File: src/rtl/lsu_mem_port.sv
// lsu_mem_port: single-outstanding load/store port with lane alignment, bus handshake, timeout and load extension
module lsu_mem_port #(
    parameter int DATA_W  = 32,
    parameter int ADDR_W  = 32,
    parameter int TIMEOUT = 255
) (
    input  logic                  clk,
    input  logic                  reset,
    input  logic                  req_valid,
    output logic                  req_ready,
    input  logic                  req_we,
    input  logic [1:0]            req_size,
    input  logic                  req_signed,
    input  logic [ADDR_W-1:0]     req_addr,
    input  logic [DATA_W-1:0]     req_wdata,
    output logic                  rsp_valid,
    output logic [DATA_W-1:0]     rsp_rdata,
    output logic                  rsp_err,
    output logic [1:0]            rsp_code,
    output logic                  mem_req,
    output logic                  mem_we,
    output logic [ADDR_W-1:0]     mem_addr,
    output logic [DATA_W/8-1:0]   mem_be,
    output logic [DATA_W-1:0]     mem_wdata,
    input  logic                  mem_gnt,
    input  logic                  mem_rvalid,
    input  logic [DATA_W-1:0]     mem_rdata
);
    localparam int NB = DATA_W / 8;
    localparam int OW = $clog2(NB);
    localparam int TC = (TIMEOUT > 0) ? TIMEOUT - 1 : 0;
    localparam int CW = (TIMEOUT > 1) ? $clog2(TIMEOUT) : 1;

    typedef enum logic [1:0] {IDLE, REQ, RESP} state_t;

    state_t            state;
    logic [CW-1:0]     cnt;
    logic              we_q;
    logic              sgn_q;
    logic [1:0]        size_q;
    logic [OW-1:0]     off_q;
    logic              illegal;
    logic              misaligned;
    logic              tc;
    logic              msb;
    logic [OW-1:0]     off;
    logic [NB-1:0]     be_base;
    logic [DATA_W-1:0] repl;
    logic [DATA_W-1:0] shifted;
    logic [DATA_W-1:0] lmask;
    logic [DATA_W-1:0] ext;

    assign req_ready = state == IDLE;

    // Request decode (alignment, lanes, replication) and load-data extraction from the latched access
    always_comb begin
        off        = req_addr[OW-1:0];
        illegal    = req_size == 2'd3 && DATA_W == 32;
        misaligned = (req_size == 2'd1 && req_addr[0]) ||
                     (req_size == 2'd2 && req_addr[1:0] != 2'd0) ||
                     (req_size == 2'd3 && req_addr[2:0] != 3'd0);
        be_base    = (req_size == 2'd0) ? NB'(1) :
                     (req_size == 2'd1) ? NB'(3) :
                     (req_size == 2'd2) ? NB'(15) : {NB{1'b1}};
        repl       = (req_size == 2'd0) ? {NB{req_wdata[7:0]}} :
                     (req_size == 2'd1) ? {(NB/2){req_wdata[15:0]}} :
                     (req_size == 2'd2) ? {(NB/4){req_wdata[31:0]}} : req_wdata;
        shifted    = mem_rdata >> {off_q, 3'b000};
        lmask      = ~({DATA_W{1'b1}} << (32'd8 << size_q));
        msb        = (size_q == 2'd0) ? shifted[7] :
                     (size_q == 2'd1) ? shifted[15] :
                     (size_q == 2'd2) ? shifted[31] : shifted[DATA_W-1];
        ext        = (shifted & lmask) | ({DATA_W{sgn_q & msb}} & ~lmask);
        tc         = TIMEOUT != 0 && cnt == CW'(TC);
    end

    // Access FSM: accept/reject in IDLE, hold request until grant, wait for completion or timeout
    always_ff @(posedge clk or posedge reset) begin
        if (reset) begin
            state     <= IDLE;
            cnt       <= '0;
            we_q      <= 1'b0;
            sgn_q     <= 1'b0;
            size_q    <= 2'd0;
            off_q     <= '0;
            mem_req   <= 1'b0;
            mem_we    <= 1'b0;
            mem_addr  <= '0;
            mem_be    <= '0;
            mem_wdata <= '0;
            rsp_valid <= 1'b0;
            rsp_err   <= 1'b0;
            rsp_code  <= 2'd0;
            rsp_rdata <= '0;
        end else begin
            rsp_valid <= 1'b0;
            rsp_err   <= 1'b0;
            rsp_code  <= 2'd0;
            rsp_rdata <= '0;
            case (state)
                IDLE: begin
                    cnt <= '0;
                    if (req_valid) begin
                        if (illegal || misaligned) begin
                            rsp_valid <= 1'b1;
                            rsp_err   <= 1'b1;
                            rsp_code  <= illegal ? 2'd3 : 2'd1;
                        end else begin
                            state     <= REQ;
                            we_q      <= req_we;
                            sgn_q     <= req_signed;
                            size_q    <= req_size;
                            off_q     <= off;
                            mem_req   <= 1'b1;
                            mem_we    <= req_we;
                            mem_addr  <= {req_addr[ADDR_W-1:OW], OW'(0)};
                            mem_be    <= req_we ? be_base << off : '0;
                            mem_wdata <= repl;
                        end
                    end
                end
                REQ: begin
                    cnt <= cnt + 1'b1;
                    if (tc) begin
                        state     <= IDLE;
                        mem_req   <= 1'b0;
                        rsp_valid <= 1'b1;
                        rsp_err   <= 1'b1;
                        rsp_code  <= 2'd2;
                    end else if (mem_gnt) begin
                        state   <= RESP;
                        mem_req <= 1'b0;
                    end
                end
                RESP: begin
                    cnt <= cnt + 1'b1;
                    if (mem_rvalid) begin
                        state     <= IDLE;
                        rsp_valid <= 1'b1;
                        rsp_rdata <= we_q ? '0 : ext;
                    end else if (tc) begin
                        state     <= IDLE;
                        rsp_valid <= 1'b1;
                        rsp_err   <= 1'b1;
                        rsp_code  <= 2'd2;
                    end
                end
                default: state <= IDLE;
            endcase
        end
    end
endmodule
File: config.mk
export PLATFORM = ihp-sg13g2
export DESIGN_NAME = lsu_mem_port
export DESIGN_NICKNAME = d
export VERILOG_FILES = /design/src/rtl/lsu_mem_port.sv
export SDC_FILE = /design/constraint.sdc
export NUM_CORES = 1
export LEC_CHECK = 0
export BUFFER_PORTS_ARGS = -buffer_cell sg13g2_buf_2
export CAP_MARGIN = 20
export CORE_MARGIN = 22
export CORE_UTILIZATION = 46
export DETAILED_ROUTE_END_ITERATION = 8
export HOLD_SLACK_MARGIN = 0.06
export PLACE_DENSITY = 0.78
export SYNTH_ARGS = -nofsm -noshare
export SYNTH_HDL_FRONTEND = slang
export SYNTH_SLANG_ARGS = --single-unit
File: constraint.sdc
create_clock -name clk -period 2.3 [get_ports clk]
set_input_delay 0.115 -clock clk [delete_from_list [all_inputs] [get_ports clk]]
set_output_delay 0.115 -clock clk [all_outputs]
set_load 0.005 [all_outputs]
== After elaboration in Yosys (flattened, before gate mapping) ==
Index checks and enable logic that the tools add are counted.

* Bits of input ports: 105
* Logic and storage cells: 90
* Bits in registers: 119
* Output and inout bits: 107

* Shift operators: 4
* Bitwise operators: 7
* Add/sub/neg operators: 1
* Reductions and logical operators: 17
* Muxes and demuxes: 36
* Equality and inequality tests: 11

{| class="wikitable"
|+ Operator list
! kind !! count
|-
| 2-to-1 mux 32 bit || 5
|-
| AND 32 bit || 2
|-
| NOT 32 bit || 2
|-
| bitwise OR 32 bit || 1
|-
| left shift 32 x 32 -> 32 bit (first input constant) || 1
|-
| left shift 4 x 2 -> 32 bit (first input constant) || 1
|-
| right shift 32 x 5 -> 32 bit || 1
|-
| 2-to-1 mux 2 bit || 11
|-
| case mux 8 bit (2 select lines) || 1
|-
| 2-to-1 mux 4 bit || 3
|-
| case mux 2 bit (3 select lines) || 2
|-
| 2-to-1 mux 1 bit || 11
|-
| adder 8 x 1 -> 8 bit (second input constant) || 1
|-
| == test 8 bit (second input constant) || 1
|-
| AND reduction 4 bit || 2
|-
| == test 2 x 1 -> 1 bit (second input constant) || 3
|-
| == test 2 bit (second input constant) || 3
|-
| zero test 2 bit || 3
|-
| inequality test 3 bit (second input constant) || 2
|-
| case mux 1 bit (3 select lines) || 2
|-
| nonzero test 2 bit || 3
|-
| inequality test 2 bit (second input constant) || 2
|-
| left shift 4 x 2 -> 4 bit || 1
|-
| logical AND 1 bit || 3
|-
| 7 further kinds || 9
|}

== Depth between registers and ports, before layout ==
Gate-level depths: netlist of run 1.

* Word-level depth: 9
* Gate-level depth with buffers: 8
* Gate-level depth less buffers: 4

== Worst setup path after synthesis of run 1 ==
OpenSTA, ideal clock, no wires.

* Path type: reg2reg
* Start: register off_q[1]
* End: register rsp_rdata[16]
* Slack: 1.362 ns
* Cell stages (with the launch flop): 6
* Path buffers: 2
* Arrival time: 0.816 ns
* Setup time: 0.122 ns
* Period minus slack after synthesis: 0.938 ns
* Required time: 2.178 ns
* Cell sequence: dfrbpq_1 > mux2_1 > a221oi_1 > buf_4 > buf_8 > o21ai_1

* Word-level cells in the longest chain between the ends: 9
* Elaborated cells between the ends (all ways): 10
* Those cells by class: 1 x shift; 5 x mux; 4 x bitwise

{| class="wikitable"
|+ RTL lines
! what !! line !! RTL
|-
| from (decl) || 41 || <nowiki>logic [OW-1:0] off_q;</nowiki>
|-
| from (signal assigned) || 85 || <nowiki>off_q <= '0;</nowiki>
|-
| from (signal assigned) || 113 || <nowiki>off_q <= off;</nowiki>
|-
| right shift 32 x 5 -> 32 bit (*) || 68 || <nowiki>shifted = mem_rdata >> {off_q, 3'b000};</nowiki>
|-
| 2-to-1 mux 1 bit || 71 || <nowiki>(size_q == 2'd1) ? shifted[15] :</nowiki>
|-
| 2-to-1 mux 1 bit || 70 || <nowiki>msb = (size_q == 2'd0) ? shifted[7] :</nowiki>
|-
| AND 1 bit || 73 || <nowiki>ext = (shifted & lmask) | ({DATA_W{sgn_q & msb}} & ~lmask);</nowiki>
|-
| AND 32 bit || 73 ||
|-
| bitwise OR 32 bit (*) || 73 ||
|-
| 2-to-1 mux 32 bit (*) || 140 || <nowiki>rsp_rdata <= we_q ? '0 : ext;</nowiki>
|-
| 2-to-1 mux 32 bit (*) || 137 || <nowiki>if (mem_rvalid) begin</nowiki>
|-
| 2-to-1 mux 32 bit (*) || 100 || <nowiki>case (state)</nowiki>
|-
| to (signal assigned) || 140 ||
|-
| to (decl) || 17 || <nowiki>output logic [DATA_W-1:0] rsp_rdata,</nowiki>
|}

Every way passes the cells marked *; elsewhere a longest branch is shown, timed or not.
A chain may end at the register's enable or synchronous reset.

== Worst setup path in the final report of run 1 ==
* Start: register off_q[0]
* End: register rsp_rdata[27]

Same word-level chain as after synthesis.

==> results of run 1 <==
==> sequential cells by signal, summed over array words and instances, names as in the netlist, 2 cells and up <==
signal and count:
mem_wdata 32, rsp_code 2, state 2, rsp_rdata 32
off_q 2, size_q 2, mem_be 4, mem_addr 30
cnt 8
==> timing repair <==
item                                    CTS  global route
endpoints found under the setup margin    0             0
hold buffers                             93             0
hold endpoints to repair                104             0
==> final timing paths <==
check                                                  to  slack, ns  depth (start not counted)
max in group asynchronous        mem_wdata[4]$_DFFE_PP0P_       1.60                          5
worst max register to register    rsp_rdata[27]$_DFF_PP0_       0.78                          5
worst min-delay path               rsp_rdata[0]$_DFF_PP0_       0.07                          4
worst min register to register        mem_req$_DFFE_PP0P_       0.31                          1
min in group asynchronous       mem_wdata[24]$_DFFE_PP0P_       0.17                          3
worst max-delay path              rsp_rdata[27]$_DFF_PP0_       0.78                          5
==> cell families (layout without fill, tap and decap cells) <==
logic type             after synthesis  in the layout
flip-flops                         119            119
buffers and inverters               41            419
multiplexers                       113            113
AO/OA/AOI/OAI                       72             72
XOR/XNOR                             3              3
other                                1              2
AND/OR/NAND/NOR                    110            110
==> critical path: stages, from the launching register on <==
cell,delay [ns]
dfrbpq_1,0.26
buf_1,0.23
nor2_1,0.08
a221oi_1,0.44
buf_1,0.27
o21ai_1,0.11
==> metrics by stage <==
stage | instance area (sq um) | setup WS (ns) | utilization, % | hold slack, ns
CTS | 15000 | 0.8275 | 68.62 | 0.06227
global route | 15000 | 0.6895 | 68.62 | 0.06899
global placement | 11930 | 0.8715 | 54.57 | 0.2878
finish | 15000 | 0.7810 | 68.62 | 0.06880
detailed placement | 11930 | 0.8224 | 54.57 | 0.3013
floorplan | 10170 | 0.9336 | - | 0.2106
==> layout by cell type (no fill, tap or decap), types with 2 or more instances in the layout <==
cell	Yosys	layout
o21ai_1	43	43
buf_1	10	49
mux2_1	113	113
or3_1	3	3
nor2b_1	8	8
and2_1	5	5
nand2_1	30	30
buf_8	15	33
inv_1	7	15
nand3_1	3	3
nor4_1	2	2
a21oi_2	2	2
a221oi_1	2	2
nand4_1	3	3
nand3b_1	2	2
nand2b_1	5	5
nand2b_2	2	2
tielo	1	2
a21oi_1	16	16
a22oi_1	8	8
buf_16	0	16
dfrbpq_1	119	119
dlygate4sd3_1	0	93
nor2_2	5	5
nor3_2	2	2
buf_2	6	211
nor2_1	24	24
or2_1	3	3
xnor2_1	2	2
nor3_1	10	10
==> area by class of cell <==
class,instances,area [sq um],share of cell area (%)
Timing Repair Buffer,353,3788,25.25
Inverter,8,50.80,0.3386
Clock inverter,9,48.99,0.3265
Multi-Input combinational cell,298,3767,25.11
Clock buffer,49,1504,10.03
Sequential cell,119,5830,38.86
Tie cell,2,14.52,0.09675
==> power breakdown <==
part           switching (mW)  internal (mW)
Combinational           0.671          0.931
Clock                   0.814           2.07
Sequential              0.243           3.61
==> cells in the mapped netlist <==
master / n
a21o_1: 1
nand3_1: 3
nor2_2: 5
xnor2_1: 2
a21oi_2: 2
nand2_2: 1
nand4_1: 3
buf_1: 10
nor4_2: 1
a221oi_1: 2
nand2_1: 30
inv_4: 1
a22oi_1: 8
nor2b_1: 8
nor3_2: 2
dfrbpq_1: 119
buf_2: 6
nand2b_1: 5
or2_1: 3
buf_8: 15
buf_4: 2
nand3b_1: 2
and3_1: 1
tielo: 1
nand2b_2: 2
nor4_1: 2
or3_1: 3
mux2_1: 113
xor2_1: 1
nor2_1: 24
o21ai_1: 43
nor3_1: 10
a21oi_1: 16
and2_1: 5
inv_1: 7
==> per-layer routing <==
layer   GRT usage, %  up-vias  share of wire [%]
Metal5       0.04766        -               0.22
Metal4        0.5250        4                3.3
Metal3         14.61      136                 43
Metal2         24.41     2278                 53
Metal1             -     2447                  -
==> out/qor.yml, run 1 <==
synth_mux_area_share_pct: 20.18
routed_wl_mm: 26.74
gp_congestion: 0.6203
antennaDiodeCount: 0
status: "complete, but fails checks"
wire_per_inst_um: 31.91
dp.cells: 687
cp-end-kind: "register"
ant_nets: 0
grt_remaining_overflow: 0
slew_viol_final: 0
area_growth_pct: 47.63
dr_wl_metal3_mm: 11.50
detailed_place_hpwl_mm: 18.47
syn-cell-area_sq_mm: 0.01016
worst_slew_pin_slew_ns: 0.4980
rows: 39
drc_errors: 0
slew_headroom_pct: 80.14
clock_latency_ns: 0.37
die_h_um: 192.6
final_layout_size_suffix_gt1_share_pct: 32.82
finalSetupViolCount: 0
post_cts_resize_count: 0
finClkSkew_ns: 0.02005
die_area_sq_mm: 0.03711
ios: 212
initial_core_util_pct: 46.48
die_x_um: 192.6
p_leak_nw: 590.6
synth_area_leaders: "dfrbpq_1 57%, mux2_1 20%, o21ai_1 3.8%"
port-buffer-count: 209
coreArea_sq_mm: 0.02187
hold_start: "mem_rdata[0]"
clockBufferDepth: 3
violations: "fanout limit"
synth_top_area_share_pct: 57.37
clockRootBuffer: "buf_8"
grt_usage_pct: 9.599
fmax_ghz: 0.6583
yosysWarnings: 1
layout.nets: 936
power_mw: 8.338
hold_class: "in2reg"
cp-start-kind: "register"
detail_route.iter0.violations: 280
cp_max_fo: 8
antenna_found_initial: 0
numCtsBuffers: 49
p_per_area_mw_per_mm2: 555.8
synth_xor_xnor_area_share_pct: 0.4285
rr_startpoint: "off_q[0]$_DFFE_PP0P_"
synth-compound-area-share_pct: 6.817
grt_setup_unrepaired: "no"
critPathLaunch: "off_q[0]$_DFFE_PP0P_"
fin_crit_ns: 1.519
n_fill_cell: 908
syn_inst: 459
finalCritPeriodShare_pct: 66.04
routed-via-count: 4865
yosysSeqAreaShare_pct: 57.37
viasPerCell: 5.805
cts_setup_buffers: 0
netlist-cell-type-count: 35
wl_metal2_mm: 14.29
grt_pass1_vias: 5205
synth_top_cell_by_area: "dfrbpq_1"
grt_max_degree: 17
tns_ns: 0
ir_drop_mv: 4.079
grt_pass1_wl_mm: 39.29
n_tap_cell: 0
clk_pin_slew_ns: 0.02
cts_tree: "done"
final_cells: 838
first_pass_iters: 4
hold_viol_final: 0
crit_arrival_ns: 1.75
critical_path_class: "reg2reg"
h-tree-depth: 5
drv_fanout: 1
maxCapViolCount: 0
synth_comb_area_leader: "multiplexers"
metal4_length_um: 885
ys_ff_latch: 119
cts.sinks: 119
synthSimpleGateAreaFrac_pct: 9.641
avgSynthCellArea_sq_um: 22.14
cp.required_ns: 2.53
No activity file was read; power rests on OpenSTA's default activity.
==> inputs of run 2 (changes only) <==
--- a/config.mk
+++ b/config.mk
@@ -8,10 +8,10 @@
 export BUFFER_PORTS_ARGS = -buffer_cell sg13g2_buf_2
 export CAP_MARGIN = 20
 export CORE_MARGIN = 22
-export CORE_UTILIZATION = 46
+export CORE_UTILIZATION = 51
 export DETAILED_ROUTE_END_ITERATION = 8
 export HOLD_SLACK_MARGIN = 0.06
-export PLACE_DENSITY = 0.78
+export PLACE_DENSITY = 0.82
 export SYNTH_ARGS = -nofsm -noshare
 export SYNTH_HDL_FRONTEND = slang
 export SYNTH_SLANG_ARGS = --single-unit
==> constraint.sdc (replaced) <==
create_clock -name clk -period 1.45 [get_ports clk]
set_input_delay 0.0725 -clock clk [delete_from_list [all_inputs] [get_ports clk]]
set_output_delay 0.0725 -clock clk [all_outputs]
set_load 0.005 [all_outputs]
==> run 2 against run 1 <==
Net effect: the flow still finishes with violations (fanout limit); utilization increased by 9.2 points; power grew 61%; largest cell class unchanged; critical endpoint is now mem_wdata[27]$_DFFE_PP0P_; clock skew fell by 0.0091 ns; design area grew 2.1%; die area shrank 7.6%; combinational power increased by 67%; register-to-register slack lost 0.64 ns.
==> out/qor.yml, run 2 (synthesized netlist as in run 1, its figures left out) <==
routed-via-count: 5119  # was 4865
hold_viol_final: 0  # unchanged
worst_slew_pin_slew_ns: 0.3789  # was 0.4980 ns
layout.nets: 958  # was 936
ant_nets: 0  # unchanged
grt_pass1_vias: 5294  # was 5205
area_growth_pct: 50.69  # was 47.63%
grt_setup_unrepaired: "no"  # unchanged
final_layout_size_suffix_gt1_share_pct: 33.72  # was 32.82%
critical_path_class: "in2reg"  # was reg2reg
hold_start: "mem_rdata[13]"  # was mem_rdata[0]
fmax_ghz: 0.7330
numCtsBuffers: 49  # unchanged
status: "complete, but fails checks"  # unchanged
cpMostUsedCell: "buf_2"  # was buf_1
violations: "fanout limit"  # unchanged
first_pass_iters: 5  # was 4
detail_route.iter0.violations: 330  # was 280
routed_wl_mm: 29.31  # was 26.74 mm
port-buffer-count: 209  # unchanged
grt_pass1_wl_mm: 42.42  # was 39.29 mm
cp_top_family: "buffers and inverters"  # was compound AO/OA/AOI/OAI gates
dp.cells: 692  # was 687
tns_ns: 0  # unchanged
antennaDiodeCount: 0  # unchanged
clockRootBuffer: "buf_8"  # unchanged
cp-start-kind: "input pin"  # was register
power_mw: 13.40  # was 8.338 mW
grt_max_degree: 17  # unchanged
min_path_cells: 4  # unchanged
die_area_sq_mm: 0.03428  # was 0.03711 sq mm
final_cells: 860  # was 838
rr_startpoint: "state[1]$_DFFE_PP0P_"  # was off_q[0]$_DFFE_PP0P_
finalCritPeriodShare_pct: 94.09
drv_fanout: 1  # unchanged
slew_viol_final: 0  # unchanged
rows: 37  # was 39
clk_pin_slew_ns: 0.02  # about the same
gp_congestion: 0.6022  # was 0.6203
whs_ns: 0.1011  # was 0.06880 ns
drc_errors: 0  # unchanged
n_tap_cell: 0  # unchanged
ir_drop_mv: 13.04  # was 4.079 mV
hold_path_end: "rsp_rdata[5]$_DFF_PP0_"  # was rsp_rdata[0]$_DFF_PP0_
ios: 212  # unchanged
clockBufferDepth: 3  # unchanged
path_cells: "dlygate4sd3_1, buf_2, buf_2, buf_2, buf_2, nand2_1, o21ai_1, dlygate4sd3_1, mux2_1"  # was buf_1, nor2_1, a221oi_1, buf_1, o21ai_1
cp.required_ns: 1.69  # was 2.53 ns
detailed_place_hpwl_mm: 18.65  # was 18.47 mm
fin_crit_ns: 1.364
cp_slowest_cell: "dlygate4sd3_1"  # was a221oi_1
cp-end-kind: "register"  # unchanged
coreArea_sq_mm: 0.01967  # was 0.02187 sq mm
cts.sinks: 119  # unchanged
wire_per_inst_um: 34.08  # was 31.91 um
grt_remaining_overflow: 0  # unchanged
finClkSkew_ns: 0.01096  # was 0.02005 ns
grt_usage_pct: 11.35  # was 9.599%
finalSetupViolCount: 0  # unchanged
max_stage_delay_ns: 0.40  # was 0.44 ns
die_h_um: 185.2  # was 192.6 um
critPathBufInv: 6  # was 2
maxCapViolCount: 0  # unchanged
antenna_found_initial: 0  # unchanged
dr_wl_metal3_mm: 12.40  # was 11.50 mm
post-place-ws_ns: 0.06271  # was 0.8224 ns
hold_class: "in2reg"  # unchanged
setup_ws_ns: 0.08574  # was 0.7810 ns
layout.cells.most_common_list: "225 x buf_2, 119 x dfrbpq_1, 113 x mux2_1"  # was 211 x buf_2, 119 x dfrbpq_1, 113 x mux2_1
p_leak_nw: 451.7  # was 590.6 nW
viasPerCell: 5.952  # was 5.805
cts_tree: "done"  # unchanged
n_fill_cell: 656  # was 908
reg_top3: "mem_wdata x32, rsp_rdata x32, mem_addr x30"  # unchanged
metal4_length_mm: 1.610  # was 885 um
reg2regPathDepth: 7  # was 5
final_common_cell: "buf_2"  # unchanged
wl_metal2_mm: 15.29  # was 14.29 mm
die_x_um: 185.2  # was 192.6 um
initial_core_util_pct: 51.66  # was 46.48%
p_per_area_mw_per_mm2: 875.3  # was 555.8 mW/mm^2
r2r_end: "mem_addr[12]$_DFFE_PP0P_"  # was rsp_rdata[27]$_DFF_PP0_
h-tree-depth: 5  # unchanged
crit_arrival_ns: 1.60  # was 1.75 ns
reg2reg_setup_slack_ns: 0.14  # was 0.78 ns
clock_latency_ns: 0.36  # was 0.37 ns
cp_max_fo: 8  # unchanged
slew_headroom_pct: 84.89  # was 80.14%
==> run 2: cell types whose count changed in the layout (fill, tap and decap cells not counted) <==
cell	delta
buf_2	+14
buf_1	-6
dlygate4sd3_1	+13
buf_4	+1
==> run 2: layout make-up <==
type	instances	area, sq um	area share, %
Tie cell	2	14.52	0.09479
Clock inverter	9	48.99	0.3199
Sequential cell	119	5830	38.07
Clock buffer	49	1504	9.822
Inverter	8	50.80	0.3318
Multi-Input combinational cell	298	3767	24.60
Timing Repair Buffer	375	4099	26.77
==> run 2: worst max-delay path by stage <==
stage	end	depth (start not counted)	startpoint	slack (ns)
5_1_grt	mem_wdata[27]$_DFFE_PP0P_	9	req_size[1]	0.04
2_1_floorplan	cnt[0]$_DFFE_PP0P_	1	reset	0.13
3_3_place_gp	rsp_rdata[20]$_DFF_PP0_	4	off_q[1]$_DFFE_PP0P_	0.24
6_report	mem_wdata[27]$_DFFE_PP0P_	9	req_size[1]	0.09
4_1_cts	mem_wdata[30]$_DFFE_PP0P_	8	req_size[1]	0.02
3_5_place_dp	mem_addr[12]$_DFFE_PP0P_	7	state[1]$_DFFE_PP0P_	0.06
==> run 2: through the flow <==
stage	instance area, sq um	util, %
floorplan	10170	-
global placement	11980	60.92
detailed placement	11990	60.95
CTS	15270	77.65
global route	15310	77.85
finish	15310	77.85
==> run 2: layer usage <==
metal,vias to the layer above,part of all wire (%),global-route usage [%]
Metal3,209,42,16.50
Metal2,2419,52,29.73
Metal5,-,0.034,0
Metal1,2489,-,-
Metal4,2,5.5,0.8651
==> run 2: worst min-delay path, cell delays in order <==
cell    delay [ns]
buf_2         0.06
mux2_1        0.14
nor2_1        0.09
nor3_1        0.06
==> run 2: what timing repair did <==
action                                  in CTS  in global routing
hold endpoints to repair                   113                  0
hold buffers                               106                  0
setup buffers                                0                  4
endpoints found under the setup margin       0                 14
gates resized for setup                      0                  5
==> run 2: report_power, final <==
part | switching [mW] | total (mW) | internal, mW
logic | 1.13 | 2.67 | 1.54
clock network | 1.32 | 4.60 | 3.28
registers | 0.406 | 6.13 | 5.73
total | 2.86 | 13.4 | 10.5
==> inputs of run 3 (changes only) <==
--- a/config.mk
+++ b/config.mk
@@ -7,11 +7,13 @@
 export LEC_CHECK = 0
 export BUFFER_PORTS_ARGS = -buffer_cell sg13g2_buf_2
 export CAP_MARGIN = 20
+export CELL_PAD_IN_SITES_DETAIL_PLACEMENT = 0
+export CELL_PAD_IN_SITES_GLOBAL_PLACEMENT = 2
 export CORE_MARGIN = 22
-export CORE_UTILIZATION = 51
+export CORE_UTILIZATION = 35
 export DETAILED_ROUTE_END_ITERATION = 8
 export HOLD_SLACK_MARGIN = 0.06
-export PLACE_DENSITY = 0.82
+export PLACE_DENSITY_LB_ADDON = 0.1
 export SYNTH_ARGS = -nofsm -noshare
 export SYNTH_HDL_FRONTEND = slang
 export SYNTH_SLANG_ARGS = --single-unit
==> run 3 against run 2 <==
Net effect: the flow still finishes with violations (fanout limit); cell count decreased by 0.35%; die area increased by 34%; setup slack improved by 0.0096 ns; combinational power decreased by 3%; critical path depth decreased by 3; register-to-register slack got worse by 0.04 ns; critical endpoint is now rsp_rdata[4]$_DFF_PP0_.
==> out/qor.yml, run 3 (synthesized netlist as in run 1, its figures left out) <==
cts_tree: "done"  # unchanged
detail_route.iter0.violations: 160  # was 330
port-buffer-count: 209  # unchanged
dr_wl_metal3_mm: 11.93  # was 12.40 mm
slew_headroom_pct: 85.17  # was 84.89%
h-tree-depth: 5  # unchanged
rr_startpoint: "off_q[1]$_DFFE_PP0P_"  # was state[1]$_DFFE_PP0P_
switchingPower_mw: 2.713  # was 2.857 mW
area_growth_pct: 50.72  # was 50.69%
finalCritPeriodShare_pct: 93.43  # was 94.09%
combPwrFrac_pct: 19.6  # was 19.9%
drc_errors: 0  # unchanged
clockRootBuffer: "buf_8"  # unchanged
ant_nets: 0  # unchanged
die_x_um: 214.4  # was 185.2 um
fin_util_pct: 54.20  # was 77.85%
hold_class: "in2reg"  # unchanged
grt_pass1_wl_mm: 39.05  # was 42.42 mm
die_area_sq_mm: 0.04597  # was 0.03428 sq mm
final_layout_size_suffix_gt1_share_pct: 33.61  # was 33.72%
grt_setup_unrepaired: "no"  # unchanged
clkPwrFrac_pct: 34.4  # was 34.3%
layout.nets: 955  # was 958
grt_max_degree: 17  # unchanged
maxCapViolCount: 0  # unchanged
status: "complete, but fails checks"  # unchanged
slew_viol_final: 0  # unchanged
reg2reg_setup_slack_ns: 0.1  # was 0.14 ns
n_tap_cell: 0  # unchanged
clockBufferDepth: 3  # unchanged
fin_crit_ns: 1.355  # was 1.364 ns
final_common_cell: "buf_2"  # unchanged
hold_viol_final: 0  # unchanged
cp_max_fo: 6  # was 8
finalSetupViolCount: 0  # unchanged
ir_drop_mv: 11.17  # was 13.04 mV
reg2regPathDepth: 6  # was 7
rows: 44  # was 37
cts.sinks: 119  # unchanged
viasPerCell: 5.523  # was 5.952
detailed_place_hpwl_mm: 20.14  # was 18.65 mm
gp_congestion: 0.5759  # was 0.6022
tns_ns: 0  # unchanged
routed-via-count: 4733  # was 5119
grt_pass1_vias: 5285  # was 5294
worst_slew_pin_slew_ns: 0.3719  # was 0.3789 ns
r2r_end: "rsp_rdata[4]$_DFF_PP0_"  # was mem_addr[12]$_DFFE_PP0P_
numCtsBuffers: 49  # unchanged
wire_per_inst_um: 30.79  # was 34.08 um
power_mw: 13.24  # was 13.40 mW
cp.required_ns: 1.70  # was 1.69 ns
cp-start-kind: "register"  # was input pin
min_path_cells: 4  # unchanged
seq_power_share_pct: 46.0  # was 45.8%
die_h_um: 214.4  # was 185.2 um
hold_start: "mem_rdata[13]"  # unchanged
p_per_area_mw_per_mm2: 864.7  # was 875.3 mW/mm^2
antenna_found_initial: 0  # unchanged
violations: "fanout limit"  # unchanged
reg_top3: "mem_wdata x32, rsp_rdata x32, mem_addr x30"  # unchanged
crit_arrival_ns: 1.60  # about the same
grt_usage_pct: 7.738  # was 11.35%
drv_fanout: 1  # unchanged
cp-end-kind: "register"  # unchanged
hold_path_end: "rsp_rdata[5]$_DFF_PP0_"  # unchanged
ios: 212  # unchanged
clk_pin_slew_ns: 0.02  # about the same
antennaDiodeCount: 0  # unchanged
fmax_ghz: 0.7382  # was 0.7330 GHz
coreArea_sq_mm: 0.02826  # was 0.01967 sq mm
first_pass_iters: 4  # was 5
finClkSkew_ns: 0.005798  # was 0.01096 ns
p_leak_nw: 960.9  # was 451.7 nW
critical_path_class: "reg2reg"  # was in2reg
whs_ns: 0.07871  # was 0.1011 ns
wl_metal2_mm: 13.97  # was 15.29 mm
n_fill_cell: 1470  # was 656
initial_core_util_pct: 35.96  # was 51.66%
swShare_pct: 20.48  # was 21.32%
layout.cells.most_common_list: "220 x buf_2, 119 x dfrbpq_1, 113 x mux2_1"  # was 225 x buf_2, 119 x dfrbpq_1, 113 x mux2_1
clock_latency_ns: 0.37  # was 0.36 ns
metal4_length_um: 499  # was 1.610 mm
grt_remaining_overflow: 0  # unchanged
routed_wl_mm: 26.39  # was 29.31 mm
p_int_mw: 10.53  # was 10.55 mW
[run 3: cell count changes in the layout (fill, tap and decap cells not counted), sizes merged]
cell,previous run,this run
dlygate4sd3,106,107
buf,318,314
[run 3: how the worst max path moves through the flow]
stage	cells past startpoint	slack [ns]	from	to
after global routing	5	0.009	state[1]$_DFFE_PP0P_	rsp_rdata[4]$_DFF_PP0_
after floorplan	1	0.13	reset	cnt[0]$_DFFE_PP0P_
after global placement	6	0.27	state[1]$_DFFE_PP0P_	mem_addr[8]$_DFFE_PP0P_
after detailed placement	6	0.23	state[1]$_DFFE_PP0P_	mem_wdata[26]$_DFFE_PP0P_
after CTS	6	0.03	off_q[1]$_DFFE_PP0P_	rsp_rdata[4]$_DFF_PP0_
final	6	0.1	off_q[1]$_DFFE_PP0P_	rsp_rdata[4]$_DFF_PP0_
[run 3: final cells by class]
type                    count  area [sq um]  area share, %
tie cells                   2         14.52        0.09476
multi-input cells         298          3769          24.60
clock buffers              49          1504          9.820
flip-flops and latches    119          5830          38.06
clock inverters             9         48.99         0.3198
repair buffers            372          4101          26.77
inverters                   8         50.80         0.3317
[run 3: routing by layer]
layer	vias up	GRT usage [%]	part of all wire (%)
Metal1	2498	-	-
Metal2	2174	18.81	53
Metal4	0	0.3422	1.9
Metal5	-	0	0
Metal3	61	12.53	45
[run 3: stage by stage]
| stage | instance area, sq um | cells | setup slack, ns |
|---|---|---|---|
| 3_3_place_gp | 12010 | 692 | 0.2741 |
| 6_report | 15320 | 857 | 0.09532 |
| 4_1_cts | 15310 | 857 | 0.02541 |
| 3_5_place_dp | 12010 | 692 | 0.2336 |
| 2_1_floorplan | 10170 | 460 | 0.1261 |
| 5_1_grt | 15320 | 857 | 0.009025 |
[run 3: critical path, cell delays in order, from the launching register on]
cell and delay (ns):
dfrbpq_1 0.24, buf_2 0.16, buf_1 0.17, mux2_1 0.19
nor2_1 0.06, nor3_1 0.04, dlygate4sd3_1 0.38
[run 3: what timing repair did]
| item | CTS | global route |
|---|---|---|
| hold buffers | 107 | 0 |
| endpoints found under the hold margin | 111 | 0 |
| setup buffers | 0 | 0 |
| gates resized for setup | 0 | 2 |
| setup endpoints to repair | 0 | 1 |
[run 3: power groups by stage]
| stage | Combinational, mW | Clock, mW | Sequential, mW |
|---|---|---|---|
| 2_1_floorplan | 1.47 | 0 | 6.05 |
| 3_3_place_gp | 2.41 | 0 | 6.12 |
| 3_5_place_dp | 2.43 | 0 | 6.12 |
| 4_1_cts | 2.61 | 4.61 | 6.11 |
| 5_1_grt | 2.82 | 4.79 | 6.19 |
| 6_report | 2.59 | 4.56 | 6.09 |
